## src/rtl/countdown_timer_ctrl_if.sv

```systemverilog
// Handshake bundle between the button/preset logic, the BCD counter cascade and
// the countdown sequencer.
interface countdown_timer_ctrl_if;
    logic        start_stop;
    logic        clear;
    logic [15:0] preset;
    logic [15:0] cnt_value;
    logic [15:0] init_value;
    logic        load_n;
    logic        decrease;
    logic        stop_condition;
    logic        alarm;
    logic [1:0]  state;

    modport master (
        output start_stop, clear, preset, cnt_value,
        input  init_value, load_n, decrease, stop_condition, alarm, state
    );

    modport slave (
        input  start_stop, clear, preset, cnt_value,
        output init_value, load_n, decrease, stop_condition, alarm, state
    );
endinterface

```

## src/rtl/countdown_timer_ctrl.sv

```systemverilog
// Start/pause/clear sequencer for a BCD MM:SS countdown cascade.
// Define AUTO_CLEAR_EN to let DONE fall back to IDLE after ALARM_TICKS ticks.
module countdown_timer_ctrl #(
    parameter int unsigned TICK_DIV       = 100000000,
    parameter logic [15:0] DEFAULT_PRESET = 16'h0100,
    parameter int unsigned ALARM_TICKS    = 10
) (
    input logic                   clk,
    input logic                   rst_n,
    countdown_timer_ctrl_if.slave bus
);
    localparam int unsigned   PW         = $clog2(TICK_DIV);
    localparam logic [PW-1:0] PRESC_LAST = PW'(TICK_DIV - 1);

    typedef enum logic [1:0] {
        IDLE  = 2'd0,
        RUN   = 2'd1,
        PAUSE = 2'd2,
        DONE  = 2'd3
    } state_t;

    function automatic logic [3:0] clamp_digit(input logic [3:0] d, input logic [3:0] limit);
        return (d > limit) ? limit : d;
    endfunction

    function automatic logic [15:0] sanitise(input logic [15:0] v);
        return {clamp_digit(v[15:12], 4'd9), clamp_digit(v[11:8], 4'd9),
                clamp_digit(v[7:4], 4'd5), clamp_digit(v[3:0], 4'd9)};
    endfunction

    state_t        state_q, state_d;
    logic [PW-1:0] presc_q, presc_d;
    logic [15:0]   init_q, init_d, preset_s;
    logic          wr_en, dec_q, dec_d, reload_p1, load_n_q, alarm_q, stop_q;
    logic          tick_due, cnt_zero;

`ifdef AUTO_CLEAR_EN
    localparam int unsigned   AW         = $clog2(ALARM_TICKS + 1);
    localparam logic [AW-1:0] ALARM_LAST = AW'(ALARM_TICKS - 1);
    logic [AW-1:0] alarm_cnt_q, alarm_cnt_d;
`else
    // ALARM_TICKS only matters when auto-clear is built in.
    logic unused_alarm_ticks;
    assign unused_alarm_ticks = (ALARM_TICKS != 0);
`endif

    assign preset_s = sanitise(bus.preset);
    assign tick_due = (presc_q == PRESC_LAST);
    assign cnt_zero = (bus.cnt_value == 16'h0000);

    always_comb begin
        state_d = state_q;
        presc_d = presc_q;
        dec_d   = 1'b0;
        wr_en   = 1'b0;
        init_d  = init_q;
`ifdef AUTO_CLEAR_EN
        alarm_cnt_d = alarm_cnt_q;
`endif
        case (state_q)
            IDLE: begin
                init_d = preset_s;
                wr_en  = bus.clear || (preset_s != init_q);
                if (bus.start_stop && !bus.clear && (init_q != 16'h0000)) begin
                    state_d = RUN;
                    presc_d = '0;
                end
            end
            RUN: begin
                if (bus.clear) begin
                    state_d = IDLE;
                    wr_en   = 1'b1;
                end else if (bus.start_stop) begin
                    // Prescaler holds, so a tick due now is issued right after resume.
                    state_d = PAUSE;
                end else if (cnt_zero && !dec_q) begin
                    state_d = DONE;
`ifdef AUTO_CLEAR_EN
                    presc_d     = '0;
                    alarm_cnt_d = '0;
`endif
                end else begin
                    presc_d = tick_due ? '0 : presc_q + 1'b1;
                    dec_d   = tick_due && !cnt_zero;
                end
            end
            PAUSE: begin
                if (bus.clear) begin
                    state_d = IDLE;
                    wr_en   = 1'b1;
                end else if (bus.start_stop) begin
                    state_d = RUN;
                end
            end
            DONE: begin
                if (bus.clear || bus.start_stop) begin
                    state_d = IDLE;
                    wr_en   = 1'b1;
                end
`ifdef AUTO_CLEAR_EN
                else begin
                    presc_d = tick_due ? '0 : presc_q + 1'b1;
                    if (tick_due) begin
                        if (alarm_cnt_q == ALARM_LAST) begin
                            state_d = IDLE;
                            wr_en   = 1'b1;
                        end else begin
                            alarm_cnt_d = alarm_cnt_q + 1'b1;
                        end
                    end
                end
`endif
            end
            default: state_d = IDLE;
        endcase
    end

    always_ff @(posedge clk or negedge rst_n) begin
        if (!rst_n) state_q <= IDLE;
        else        state_q <= state_d;
    end

    // Outputs are registered from next-state so they line up with state.
    always_ff @(posedge clk or negedge rst_n) begin
        if (!rst_n) begin
            presc_q   <= '0;
            dec_q     <= 1'b0;
            init_q    <= sanitise(DEFAULT_PRESET);
            reload_p1 <= 1'b0;
            load_n_q  <= 1'b1;
            alarm_q   <= 1'b0;
            stop_q    <= 1'b1;
        end else begin
            presc_q   <= presc_d;
            dec_q     <= dec_d;
            if (wr_en) init_q <= init_d;
            reload_p1 <= wr_en;
            load_n_q  <= !reload_p1;
            alarm_q   <= (state_d == DONE);
            stop_q    <= (state_d != RUN);
        end
    end

`ifdef AUTO_CLEAR_EN
    always_ff @(posedge clk or negedge rst_n) begin
        if (!rst_n) alarm_cnt_q <= '0;
        else        alarm_cnt_q <= alarm_cnt_d;
    end
`endif

    assign bus.init_value     = init_q;
    assign bus.load_n         = load_n_q;
    assign bus.decrease       = dec_q;
    assign bus.stop_condition = stop_q;
    assign bus.alarm          = alarm_q;
    assign bus.state          = state_q;
endmodule
```

## src/flat_wrapper.sv

```systemverilog
// flat-port wrapper written by rule: the top's interface ports become plain ports
module countdown_timer_ctrl_flat 
#(
    parameter int unsigned TICK_DIV       = 100000000,
    parameter logic [15:0] DEFAULT_PRESET = 16'h0100,
    parameter int unsigned ALARM_TICKS    = 10
)
  (clk, rst_n, bus_start_stop, bus_clear, bus_preset, bus_cnt_value, bus_init_value, bus_load_n, bus_decrease, bus_stop_condition, bus_alarm, bus_state);
  countdown_timer_ctrl_if bus_i ();
  input logic clk;
  input logic rst_n;
  input wire logic [$bits(bus_i.start_stop)-1:0] bus_start_stop;
  input wire logic [$bits(bus_i.clear)-1:0] bus_clear;
  input wire logic [$bits(bus_i.preset)-1:0] bus_preset;
  input wire logic [$bits(bus_i.cnt_value)-1:0] bus_cnt_value;
  output wire logic [$bits(bus_i.init_value)-1:0] bus_init_value;
  output wire logic [$bits(bus_i.load_n)-1:0] bus_load_n;
  output wire logic [$bits(bus_i.decrease)-1:0] bus_decrease;
  output wire logic [$bits(bus_i.stop_condition)-1:0] bus_stop_condition;
  output wire logic [$bits(bus_i.alarm)-1:0] bus_alarm;
  output wire logic [$bits(bus_i.state)-1:0] bus_state;
  assign bus_i.start_stop = bus_start_stop;
  assign bus_i.clear = bus_clear;
  assign bus_i.preset = bus_preset;
  assign bus_i.cnt_value = bus_cnt_value;
  assign bus_init_value = bus_i.init_value;
  assign bus_load_n = bus_i.load_n;
  assign bus_decrease = bus_i.decrease;
  assign bus_stop_condition = bus_i.stop_condition;
  assign bus_alarm = bus_i.alarm;
  assign bus_state = bus_i.state;
  countdown_timer_ctrl #(.TICK_DIV(TICK_DIV), .DEFAULT_PRESET(DEFAULT_PRESET), .ALARM_TICKS(ALARM_TICKS)) u_core (.clk(clk), .rst_n(rst_n), .bus(bus_i));
endmodule
```

## config.mk

```make
export PLATFORM = ihp-sg13g2
export DESIGN_NAME = countdown_timer_ctrl_flat
export DESIGN_NICKNAME = d
export VERILOG_FILES = /design/src/rtl/countdown_timer_ctrl_if.sv /design/src/rtl/countdown_timer_ctrl.sv /design/src/flat_wrapper.sv
export SDC_FILE = /design/constraint.sdc
export NUM_CORES = 1
export LEC_CHECK = 0
export BUFFER_PORTS_ARGS = -buffer_cell sg13g2_buf_2
export CORE_MARGIN = 24
export CORE_UTILIZATION = 45
export DETAILED_ROUTE_END_ITERATION = 12
export PLACE_DENSITY = 0.78
export SYNTH_ARGS = -nofsm -noshare
export SYNTH_HDL_FRONTEND = slang
export SYNTH_SLANG_ARGS = --single-unit
```

## constraint.sdc

```tcl
create_clock -name clk -period 1.45 [get_ports clk]
set_clock_uncertainty 0.2 [all_clocks]
set_input_delay 0.0725 -clock clk [delete_from_list [all_inputs] [get_ports clk]]
set_output_delay 0.0725 -clock clk [all_outputs]
set_load 0.01 [all_outputs]
```

==> results of run 1 <==
## kinds of logic after synthesis
logic type | share of synthesized area [%]
AND/OR/NAND/NOR | 29.2
AO/OA/AOI/OAI | 11.0
flip-flops | 48.2
buffers and inverters | 2.48
XOR/XNOR | 4.66
multiplexers | 4.37
other | 0.146
## layout by cell type (no fill, tap or decap), drive strengths merged, types with 6 or more instances in the layout
cell,instances
buf,160
dfrbpq,49
o21ai,31
nor2,30
dlygate4sd3,23
a21oi,20
nand2,19
inv,18
nor2b,16
nand3,15
mux2,12
nor4,12
nand3b,10
nand4,10
xnor2,10
nor3,9
and2,8
nand2b,7
xor2,6
## critical path, delay by kind of cell, from the launching register on
| kind | cells | cell delay, ns |
|---|---|---|
| simple gates | 4 | 0.48 |
| compound gates | 1 | 0.21 |
| mux | 1 | 0.17 |
| flops | 1 | 0.21 |
| buf+inv | 2 | 0.14 |
## area by class of cell
type	count	area share (%)
clock buffer	9	1.85
clock inverter	7	0.538
inverter	11	0.872
multi-input combinational	237	36.3
sequential	49	34.2
tie	1	0.103
timing repair buffer	176	26.2
## worst min-delay path by stage
stage | to | slack (ns) | depth (start not counted)
after floorplan | u_core.bus.state[1] | -0.07 | 1
final | u_core.bus.init_value[4] | 0.05 | 4
after CTS | u_core.bus.init_value[4] | 0.01 | 4
after global placement | u_core.bus.load_n | -0.02 | 0
after detailed placement | u_core.bus.load_n | -0.01 | 0
after global routing | u_core.bus.init_value[4] | 0.02 | 4
## metal layers
layer   track usage, %  vias to the layer above  routed length [um]
Metal1               -                     1487                   -
Metal5               0                        -                  54
Metal3            10.2                      119                5210
Metal2            19.3                     1447                6960
Metal4               0                        7                 571
## flip-flops by register name (all words and copies together), names as in the netlist
register	flops
u_core.bus.decrease	1
u_core.bus.load_n	1
u_core.bus.alarm	1
u_core.bus.init_value	15
u_core.bus.state	2
u_core.presc_q	27
u_core.bus.stop_condition	1
u_core.reload_p1	1
## repair_timing
item / in CTS / in global routing
setup endpoints to repair: 32 / 41
hold buffers: 25 / 0
pin swaps: 14 / 28
setup buffers: 6 / 10
hold endpoints to repair: 26 / 0
gates cloned: 0 / 0
resized for setup: 10 / 47
## power groups by stage
| stage | registers (W) | clock network [W] | logic [W] |
|---|---|---|---|
| global route | 0.00194 | 0.000626 | 0.000581 |
| global placement | 0.00196 | 0 | 0.000397 |
| CTS | 0.00194 | 0.000571 | 0.000463 |
| detailed placement | 0.00196 | 0 | 0.000408 |
| finish | 0.00194 | 0.000560 | 0.000543 |
| floorplan | 0.00197 | 0 | 0.000181 |
## through the flow
step,power (W),std cells,setup slack [ns],util [%],hold slack (ns)
floorplan,0.00215,306,-0.0559,-,-0.0748
global placement,0.00235,435,-0.0484,56.7,-0.0158
detailed placement,0.00237,435,-0.0528,56.7,-0.0138
CTS,0.00297,482,-0.0337,62.8,0.0117
global route,0.00315,490,-0.163,66.0,0.0232
finish,0.00304,490,-0.0777,66.0,0.0459
## cells in the mapped netlist, types with 2 or more instances
cell      count  area (um2)
dfrbpq_1     49        2400
o21ai_1      31         281
nor2_1       28         203
a21oi_1      19         172
nand2_1      19         138
nor2b_1      16         145
nand3_1      15         136
mux2_1       12         218
inv_1        11        59.9
nand3b_1     10         127
nand4_1      10         109
nor4_1       10         109
xnor2_1      10         145
nor3_1        9        81.6
and2_1        8        72.6
nand2b_1      6        54.4
xor2_1        6        87.1
a21o_1        5        63.5
and3_1        5        63.5
buf_1         5        36.3
and4_1        4        58.1
or2_1         4        36.3
buf_2         3        27.2
nor2_2        2        21.8
nor4_2        2        43.5
==> results.md, run 1 <==
- Yosys reg bits: between 40 and 50
- Highest clock rate: 655 MHz
- Most common cell on crit path: nand3_1
- Synth Instances: 306
- Grt total ovfl: 0
- Ys flop type: dfrbpq_1
- Ant. Diodes: 0
- Reg2reg setup slack: -0.08 ns
- Final WS setup: -0.0777 ns
- Status: finished, violations left
- Worst-path clk slew: 0.05 ns
- Sequential share of power: 63.8%
- Final period util: 105%
- Setup CP Type: flip-flop to flip-flop
- Comb power frac: between 15 and 20%
- Post-layout min period: around 1.5 ns
- DR vias: just over 3,000
- Synth-to-Final Area Change: 42.0%
- Worst-margin pin slew: around 0.24 ns
- Critical path launch point type: flip-flop
- Rel. slew slack: 90.6%
- Antenna viol nets, final: 0
- Fraction of the yosys area taken by sequential cells: roughly half
- Synthesized Nets: approximately 340
- Highest cell delay on the worst timing path: approximately 0.21 ns
- Hold path start: bus_preset[4]
- Pwr Density: 430 nW/um2
- Clock Latency Late Sink: approximately 0.23 ns
- Worst EP arrival: approximately 1.4 ns
- DRT iter0 DRCs: approximately 280
- RR Startpoint: u_core.bus.init_value[3]
- Area of the core: 10,700 um2
- Synthesized area: roughly 5000 um2
- Maxcap violations: 0
- Die height: 153 um
- Deepest clock path buffer count: 2
- Total GRT Usage: around 7%
- Failing checks: setup timing
- First-pass GRT wire length: between 15,000 and 20,000 um
- Detailed-placement wirelength estimate: between 8000 and 9000 um
- Wire per inst: about 26 um
- CP max-delay cell: dfrbpq_2
- CTS Root Cell: buf_4
- Row cnt: 27
- Max rail drop VDD: 7.28 mV
- Switching portion of total power: about a fifth
- Switching pwr: between 0.0006 and 0.0007 W
- Htree depth: 3
- Worst EP required: approximately 1.4 ns
- IO Count: 58
- Leakage power: between 200 and 300 nW
- Reg2reg end: u_core.bus.init_value[10]
- Crit-path cells: inv_2, a221oi_1, nand3_1, nor3_2, nand3_1, nand2_2, buf_8, mux2_1
- CP startpoint: u_core.bus.init_value[3]
- RD Place Congestion: about 0.56
- Worst-case reg-to-reg path depth: 8
- Area of the multi-input gates: about 2600 um2
- Crit end category: flip-flop
- Critical path fanouts, max: 7
- Area of the die: approximately 23,000 um2
- Slew Limit Fails: 0
- Endpoints failing setup: 26
- PortBufs: 56
- Layout filler cell count: 498
- Largest net degree at the start of global routing: 9
- CTS tree: built
- CTS Buf Count: 9
- Critical Path Sink: u_core.bus.init_value[10]
- Vias per cell: roughly 6.2
- Clk sinks: 49
- Hold Path Class: input port to flip-flop
- Max-fanout violation count: 0
- Initial Util: a little under half
- Initial antenna violation count: 0
- Int Power: ~0.0024 W
- Endpoints failing hold: 0
- RSZ-0062 raised after global routing: true
- Die width: approximately 150 um
- Post-route design area: 7080 um2
- Total Nets Final: 521
- Post-Syn Area per Cell: ~16 um2
- Tap Count: 0
- Share of cells above drive strength 1: between 20% and 30%
- Clock power share: between 15 and 20%
- Syn. warnings: 1
- Setup TNS Final: -1.15 ns
- Vias in the first global route: 2,946
- Storage cell area: approximately 2400 um2
- Placed cell area: 6080 um2
- DRC: 0
- Pre-antenna DRT Iters: 4
- Final WL: roughly 13,000 um
- Distinct cell type count after synthesis: 32
Power figures use the tool's default switching activity.
==> run 2: changes to the inputs <==
--- a/config.mk
+++ b/config.mk
@@ -6,9 +6,11 @@
 export NUM_CORES = 1
 export LEC_CHECK = 0
 export BUFFER_PORTS_ARGS = -buffer_cell sg13g2_buf_2
+export CORE_ASPECT_RATIO = 0.8
 export CORE_MARGIN = 24
 export CORE_UTILIZATION = 45
 export DETAILED_ROUTE_END_ITERATION = 12
+export GPL_TIMING_DRIVEN = 0
 export PLACE_DENSITY = 0.78
 export SYNTH_ARGS = -nofsm -noshare
 export SYNTH_HDL_FRONTEND = slang
==> results.md, run 2 (same netlist as run 1, synthesis figures left out) <==
- Status: finished, violations left
- Failing checks: setup timing
- Detailed-placement wirelength estimate: 8350 um (-4.9%)
- Setup TNS Final: -3.74 ns (-2.59 ns)
- Rel. slew slack: 90.2% (-0.35 points)
- Worst-path clk slew: 0.06 ns (about the same)
- Initial Util: 46.7% (+0.26 points)
- Post-route design area: 7210 um2 (+1.9%)
- Final WS setup: -0.172 ns (-0.0946 ns)
- Max-fanout violation count: 0 (unchanged)
- Flip-flop count of the largest register after layout: 27 (unchanged)
- Die width: 166 um (+8.1%)
- IO Count: 58 (unchanged)
- DRC: 0 (unchanged)
- Setup CP Type: flip-flop to flip-flop
- Worst EP required: 1.37 ns (about the same)
- Ant. Diodes: 0 (unchanged)
- Wire per inst: 30.6 um (+17%)
- Final period util: 112% (+6.5 points)
- CTS Buf Count: 9 (unchanged)
- Row cnt: 24 (-11%)
- Endpoints failing hold: 0 (unchanged)
- Critical path launch point type: flip-flop
- Most common cell on crit path: nor3_1
- CP max-delay cell: dfrbpq_2
- Vias per cell: 6.74 (+7.9%)
- CTS tree: built
- Endpoints failing setup: 34 (+31%)
- Clock Latency Late Sink: 0.25 ns (+0.02 ns)
- Leakage power: 284 nW (-0.46%)
- Worst-margin pin slew: 0.245 ns (+0.00888 ns)
- CTS Root Cell: buf_4
- Htree depth: 3 (unchanged)
- PortBufs: 56 (unchanged)
- Total GRT Usage: 7.92% (+0.80 points)
- Crit-path leading delay family: simple AND/OR/NAND/NOR gates
- Slew Limit Fails: 0 (unchanged)
- Synth-to-Final Area Change: 44.7%
- DRT iter0 DRCs: 356 (+28%)
- Max rail drop VDD: 3.47 mV (-52%)
- DR vias: 3,294 (+7.6%)
- Highest clock rate: 616 MHz (-5.8%)
- CP Buf/Inv Count: 3 (+1)
- Pre-antenna DRT Iters: 5 (+1)
- Critical path fanouts, max: 8 (+1)
- Area of the die: 23,500 um2 (+0.27%)
- Placed cells: 378 (-13%)
- Post-layout util: 67.6% (+1.7 points)
- Crit end category: flip-flop
- RD Place Congestion: 0.553 (-1.4%)
- Tap Count: 0 (unchanged)
- Final WL: 15,000 um (+17%)
- Crit-path cells: buf_1, nor2b_1, nor3_1, nor3_1, nor3_1, nand3_1, nand2_2, buf_8, buf_16, mux2_1
- Area of the core: 10,700 um2 (-0.56%)
- Placed cell area: 5620 um2 (-7.7%)
- Pre-CTS WS: -0.520 ns (-0.467 ns)
- Deepest clock path buffer count: 2 (unchanged)
- Grt total ovfl: 0 (unchanged)
- Largest net degree at the start of global routing: 9 (unchanged)
- Most frequent cells in the layout: 73 x buf_2, 55 x buf_1, 31 x o21ai_1, 30 x dfrbpq_1, 26 x dlygate4sd3_1
- Total Nets Final: 520 (-0.19%)
- RSZ-0062 raised after global routing: true
- Pwr Density: 430 nW/um2 (about the same)
- Routed wl Metal4: 1450 um (+150%)
- Routed length on Metal2: 7340 um (+5.5%)
- Die height: 142 um (-7.3%)
- Share of cells above drive strength 1: 31.7% (+5.0 points)
- Commonest non-fill, non-tap cell in the layout: buf_2
- Initial antenna violation count: 0 (unchanged)
- Post-layout min period: 1.62 ns (+0.0946 ns)
- Most flop-heavy register: u_core.presc_q
- Post-Layout Cell Count: 489 (-0.20%)
- DR WL Metal3: 6100 um (+17%)
- First-pass GRT wire length: 21,000 um (+9.5%)
- Antenna viol nets, final: 0 (unchanged)
- Clk sinks: 49 (unchanged)
- Vias in the first global route: 3,051 (+3.6%)
- Maxcap violations: 0 (unchanged)
- Hold Path Class: input port to flip-flop
- Highest cell delay on the worst timing path: 0.20 ns (about the same)
- Worst EP arrival: 1.55 ns (+0.11 ns)
==> run 2: cell types whose count changed in the layout (fill, tap and decap cells not counted), moves of 2 or more <==
cell / change
dfrbpq_2: +10
dfrbpq_1: -10
nand2_1: -2
dlygate4sd3_1: +3
buf_8: +6
nand2_2: +2
buf_2: +2
buf_1: -14
buf_4: +2
==> run 2: report_power, final <==
group / total, W / switching, W / internal (W)
Sequential: 0.00196 / 0.0000511 / 0.00191
Combinational: 0.000571 / 0.000263 / 0.000308
Clock: 0.000570 / 0.000327 / 0.000244
==> run 2: routing by layer <==
layer	track usage (%)	vias up	share of wire (%)
Metal1	-	1488	-
Metal3	11.5	260	41
Metal5	0	-	0.45
Metal2	21.2	1530	49
Metal4	0.332	16	9.7
==> run 2: final timing paths <==
| check | to | from | slack (ns) | depth (start not counted) |
|---|---|---|---|---|
| max | u_core.bus.init_value[11] | u_core.bus.init_value[4] | -0.17 | 10 |
| min | u_core.presc_q[3] | bus_start_stop | 0.08 | 5 |
| max reg2reg | u_core.bus.init_value[11] | u_core.bus.init_value[4] | -0.17 | 10 |
| min reg2reg | u_core.presc_q[5] | u_core.presc_q[5] | 0.09 | 1 |
| max in group asynchronous | u_core.bus.decrease | rst_n | 0.40 | 4 |
| min in group asynchronous | u_core.presc_q[24] | rst_n | 0.33 | 3 |
==> run 2: cell type report <==
type | count | area [um2]
clock inverters | 7 | 38.1
repair buffers | 170 | 1890
inverters | 11 | 61.7
fillers | 453 | 3450
plain buffers | 5 | 72.6
tie cells | 1 | 7.26
multi-input cells | 237 | 2580
clock buffers | 9 | 131
flip-flops and latches | 49 | 2430
==> run 2: worst reg2reg max path: cells and delay by family, from the launching register on <==
family | cells | stage delay [ns]
buffers and inverters | 3 | 0.28
DFF | 1 | 0.20
muxes | 1 | 0.16
and+or+nand+nor | 6 | 0.66
==> run 2: stage by stage <==
step,hold WS (ns),total power (W)
3_3_place_gp,-0.0161,0.00231
2_1_floorplan,-0.0748,0.00215
6_report,0.0785,0.00310
5_1_grt,0.0653,0.00321
4_1_cts,0.0468,0.00303
3_5_place_dp,-0.0152,0.00234
==> run 2: what timing repair did <==
action,CTS,global route
endpoints found under the hold margin,24,0
setup endpoints to repair,43,44
hold buffers,29,0
setup buffers,44,29
resized for setup,60,35
pin swaps,34,32
==> run 3: changes to the inputs <==
--- a/config.mk
+++ b/config.mk
@@ -11,7 +11,7 @@
 export CORE_UTILIZATION = 45
 export DETAILED_ROUTE_END_ITERATION = 12
 export GPL_TIMING_DRIVEN = 0
-export PLACE_DENSITY = 0.78
+export PLACE_DENSITY = 0.75
 export SYNTH_ARGS = -nofsm -noshare
 export SYNTH_HDL_FRONTEND = slang
 export SYNTH_SLANG_ARGS = --single-unit
==> constraint.sdc (replaced) <==
create_clock -name clk -period 1.8 [get_ports clk]
set_clock_uncertainty 0.2 [all_clocks]
set_input_delay 0.09 -clock clk [delete_from_list [all_inputs] [get_ports clk]]
set_output_delay 0.09 -clock clk [all_outputs]
set_load 0.01 [all_outputs]
==> results.md, run 3 (same netlist as run 1, synthesis figures left out) <==
- Max rail drop VDD: 2.80 mV (-19%)
- Post-layout min period: 1.80 ns
- Pwr Density: 370 nW/um2 (-14%)
- Htree depth: 3 (unchanged)
- CP startpoint: bus_preset[9]
- Most flop-heavy register: u_core.presc_q
- PortBufs: 56 (unchanged)
- Worst EP arrival: 1.72 ns (+0.17 ns)
- Pwr Total: 0.00236 W (-24%)
- RD Place Congestion: 0.574 (+3.7%)
- Setup CP Type: input port to flip-flop
- Antenna viol nets, final: 0 (unchanged)
- Critical path fanouts, max: 8 (unchanged)
- Final WS setup: 0.00115 ns (+0.173 ns)
- Pre-CTS WS: -0.251 ns (+0.269 ns)
- RR Startpoint: u_core.bus.init_value[14]
- Pre-antenna DRT Iters: 4 (-1)
- Total Nets Final: 462 (-11%)
- Final WL: 11,500 um (-23%)
- Post-Layout Cell Count: 431 (-12%)
- Status: finished, final reports clean
- Flip-flop count of the largest register after layout: 27 (unchanged)
- Critical path launch point type: input port
- Most frequent cells in the layout: 61 x buf_2, 49 x dfrbpq_1, 31 x o21ai_1, 29 x dlygate4sd3_1, 26 x nor2_1
- Vias per cell: 6.12 (-9.1%)
- Commonest non-fill, non-tap cell in the layout: buf_2
- Endpoints failing hold: 0 (unchanged)
- Crit end category: flip-flop
- DR vias: 2,638 (-20%)
- Highest clock rate: around 560 MHz
- Placed cells: 378 (unchanged)
- First-pass GRT wire length: 17,800 um (-15%)
- Worst-margin pin slew: 0.309 ns (+0.0638 ns)
- Rel. slew slack: 87.7% (-2.5 points)
- Vias in the first global route: 2,728 (-11%)
- Initial antenna violation count: 0 (unchanged)
- Worst EP required: 1.72 ns (+0.35 ns)
- IO Count: 58 (unchanged)
- Clock Latency Late Sink: 0.23 ns (-0.02 ns)
- Critical Path Sink: u_core.bus.init_value[9]
- Initial Util: 46.7% (unchanged)
- Worst-case reg-to-reg path depth: 8 (-2)
- Share of cells above drive strength 1: 20.4% (-11 points)
- Max-fanout violation count: 0 (unchanged)
- Slew Limit Fails: 0 (unchanged)
- Row cnt: 24 (unchanged)
- Total GRT Usage: 6.63% (-1.3 points)
- Worst-path clk slew: 0.05 ns (about the same)
- Endpoints failing setup: 0 (-100%)
- Area of the die: 23,500 um2 (unchanged)
- Tap Count: 0 (unchanged)
- CTS Root Cell: buf_4
- Maxcap violations: 0 (unchanged)
- Ant. Diodes: 0 (unchanged)
- Reg2reg setup slack: 0.03 ns (+0.20 ns)
- Wire per inst: 26.7 um (-13%)
- Area of the core: 10,700 um2 (unchanged)
- Grt total ovfl: 0 (unchanged)
- Detailed-placement wirelength estimate: 8340 um (about the same)
- Deepest clock path buffer count: 2 (unchanged)
- Largest net degree at the start of global routing: 9 (unchanged)
- CTS Buf Count: 9 (unchanged)
- CTS tree: built
- DRT iter0 DRCs: 204 (-43%)
- Leakage power: 306 nW (+7.7%)
- Layout filler cell count: 563 (+24%)
- DRC: 0 (unchanged)
- Synth-to-Final Area Change: 28.0%
- Final period util: 99.9%
- Hold Path Class: input port to flip-flop
- Die height: 142 um (unchanged)
- Reg2reg end: u_core.bus.init_value[9]
- Die width: 166 um (unchanged)
- Clk sinks: 49 (unchanged)
[run 3: changes by cell type in the layout (fill, tap and decap cells not counted), sizes merged]
cell / change
buf: -58
dlygate4sd2: -3
dlygate4sd3: +3
[run 3: timing repair]
| item | 4_1_cts | 5_1_grt |
|---|---|---|
| hold buffers | 29 | 0 |
| hold endpoints to repair | 25 | 0 |
| pin swaps | 1 | 5 |
| setup buffers | 2 | 6 |
| setup endpoints to repair | 25 | 26 |
| gates resized for setup | 5 | 7 |
[run 3: worst min-delay path by stage]
stage / end / cells after the start / from
floorplan: u_core.bus.state[1] / 1 / bus_clear
global placement: u_core.bus.load_n / 0 / u_core.reload_p1
detailed placement: u_core.bus.load_n / 0 / u_core.reload_p1
CTS: u_core.bus.init_value[12] / 4 / bus_preset[13]
global route: u_core.bus.init_value[12] / 4 / bus_preset[13]
finish: u_core.bus.init_value[12] / 4 / bus_preset[13]
[run 3: critical path, cell delays in order]
cell           delay (ns)
dlygate4sd3_1        0.36
buf_2                0.08
o21ai_1              0.15
nor2b_2              0.16
xnor2_1              0.08
nor3_1               0.14
nand3_1              0.11
nand2_2              0.10
buf_2                0.12
buf_4                0.14
mux2_1               0.18
[run 3: cell type report]
class | instances | area (um2) | area share [%]
multi-input cells | 237 | 2500 | 39.2
inverters | 11 | 59.9 | 0.939
repair buffers | 109 | 1180 | 18.5
tie cells | 1 | 7.26 | 0.114
plain buffers | 8 | 63.5 | 0.995
clock buffers | 9 | 131 | 2.05
clock inverters | 7 | 38.1 | 0.597
flip-flops and latches | 49 | 2400 | 37.6
[run 3: per-layer routing]
layer	vias up	global-route usage [%]	wire [um]
Metal5	-	0	0
Metal4	0	0	355
Metal3	75	10.5	5170
Metal2	1203	16.8	5960
Metal1	1360	-	-
[run 3: per-stage QoR]
stage / TNS, ns / utilization, % / hold WS, ns / cell area, um2
after CTS: 0 / 58.9 / 0.00182 / 6280
final: 0 / 59.8 / 0.0133 / 6380
after floorplan: 0 / - / -0.0573 / 4980
after global routing: -0.216 / 59.8 / 0.00632 / 6380
after global placement: -0.0465 / 51.5 / -0.0160 / 5490
after detailed placement: -2.92 / 52.6 / -0.0133 / 5610
[run 3: where the power goes]
group	internal [W]	switching, W	total (W)
clock network	0.000196	0.000240	0.000437
logic	0.000177	0.000171	0.000348
registers	0.00153	0.0000400	0.00157
total	0.00191	0.000451	0.00236
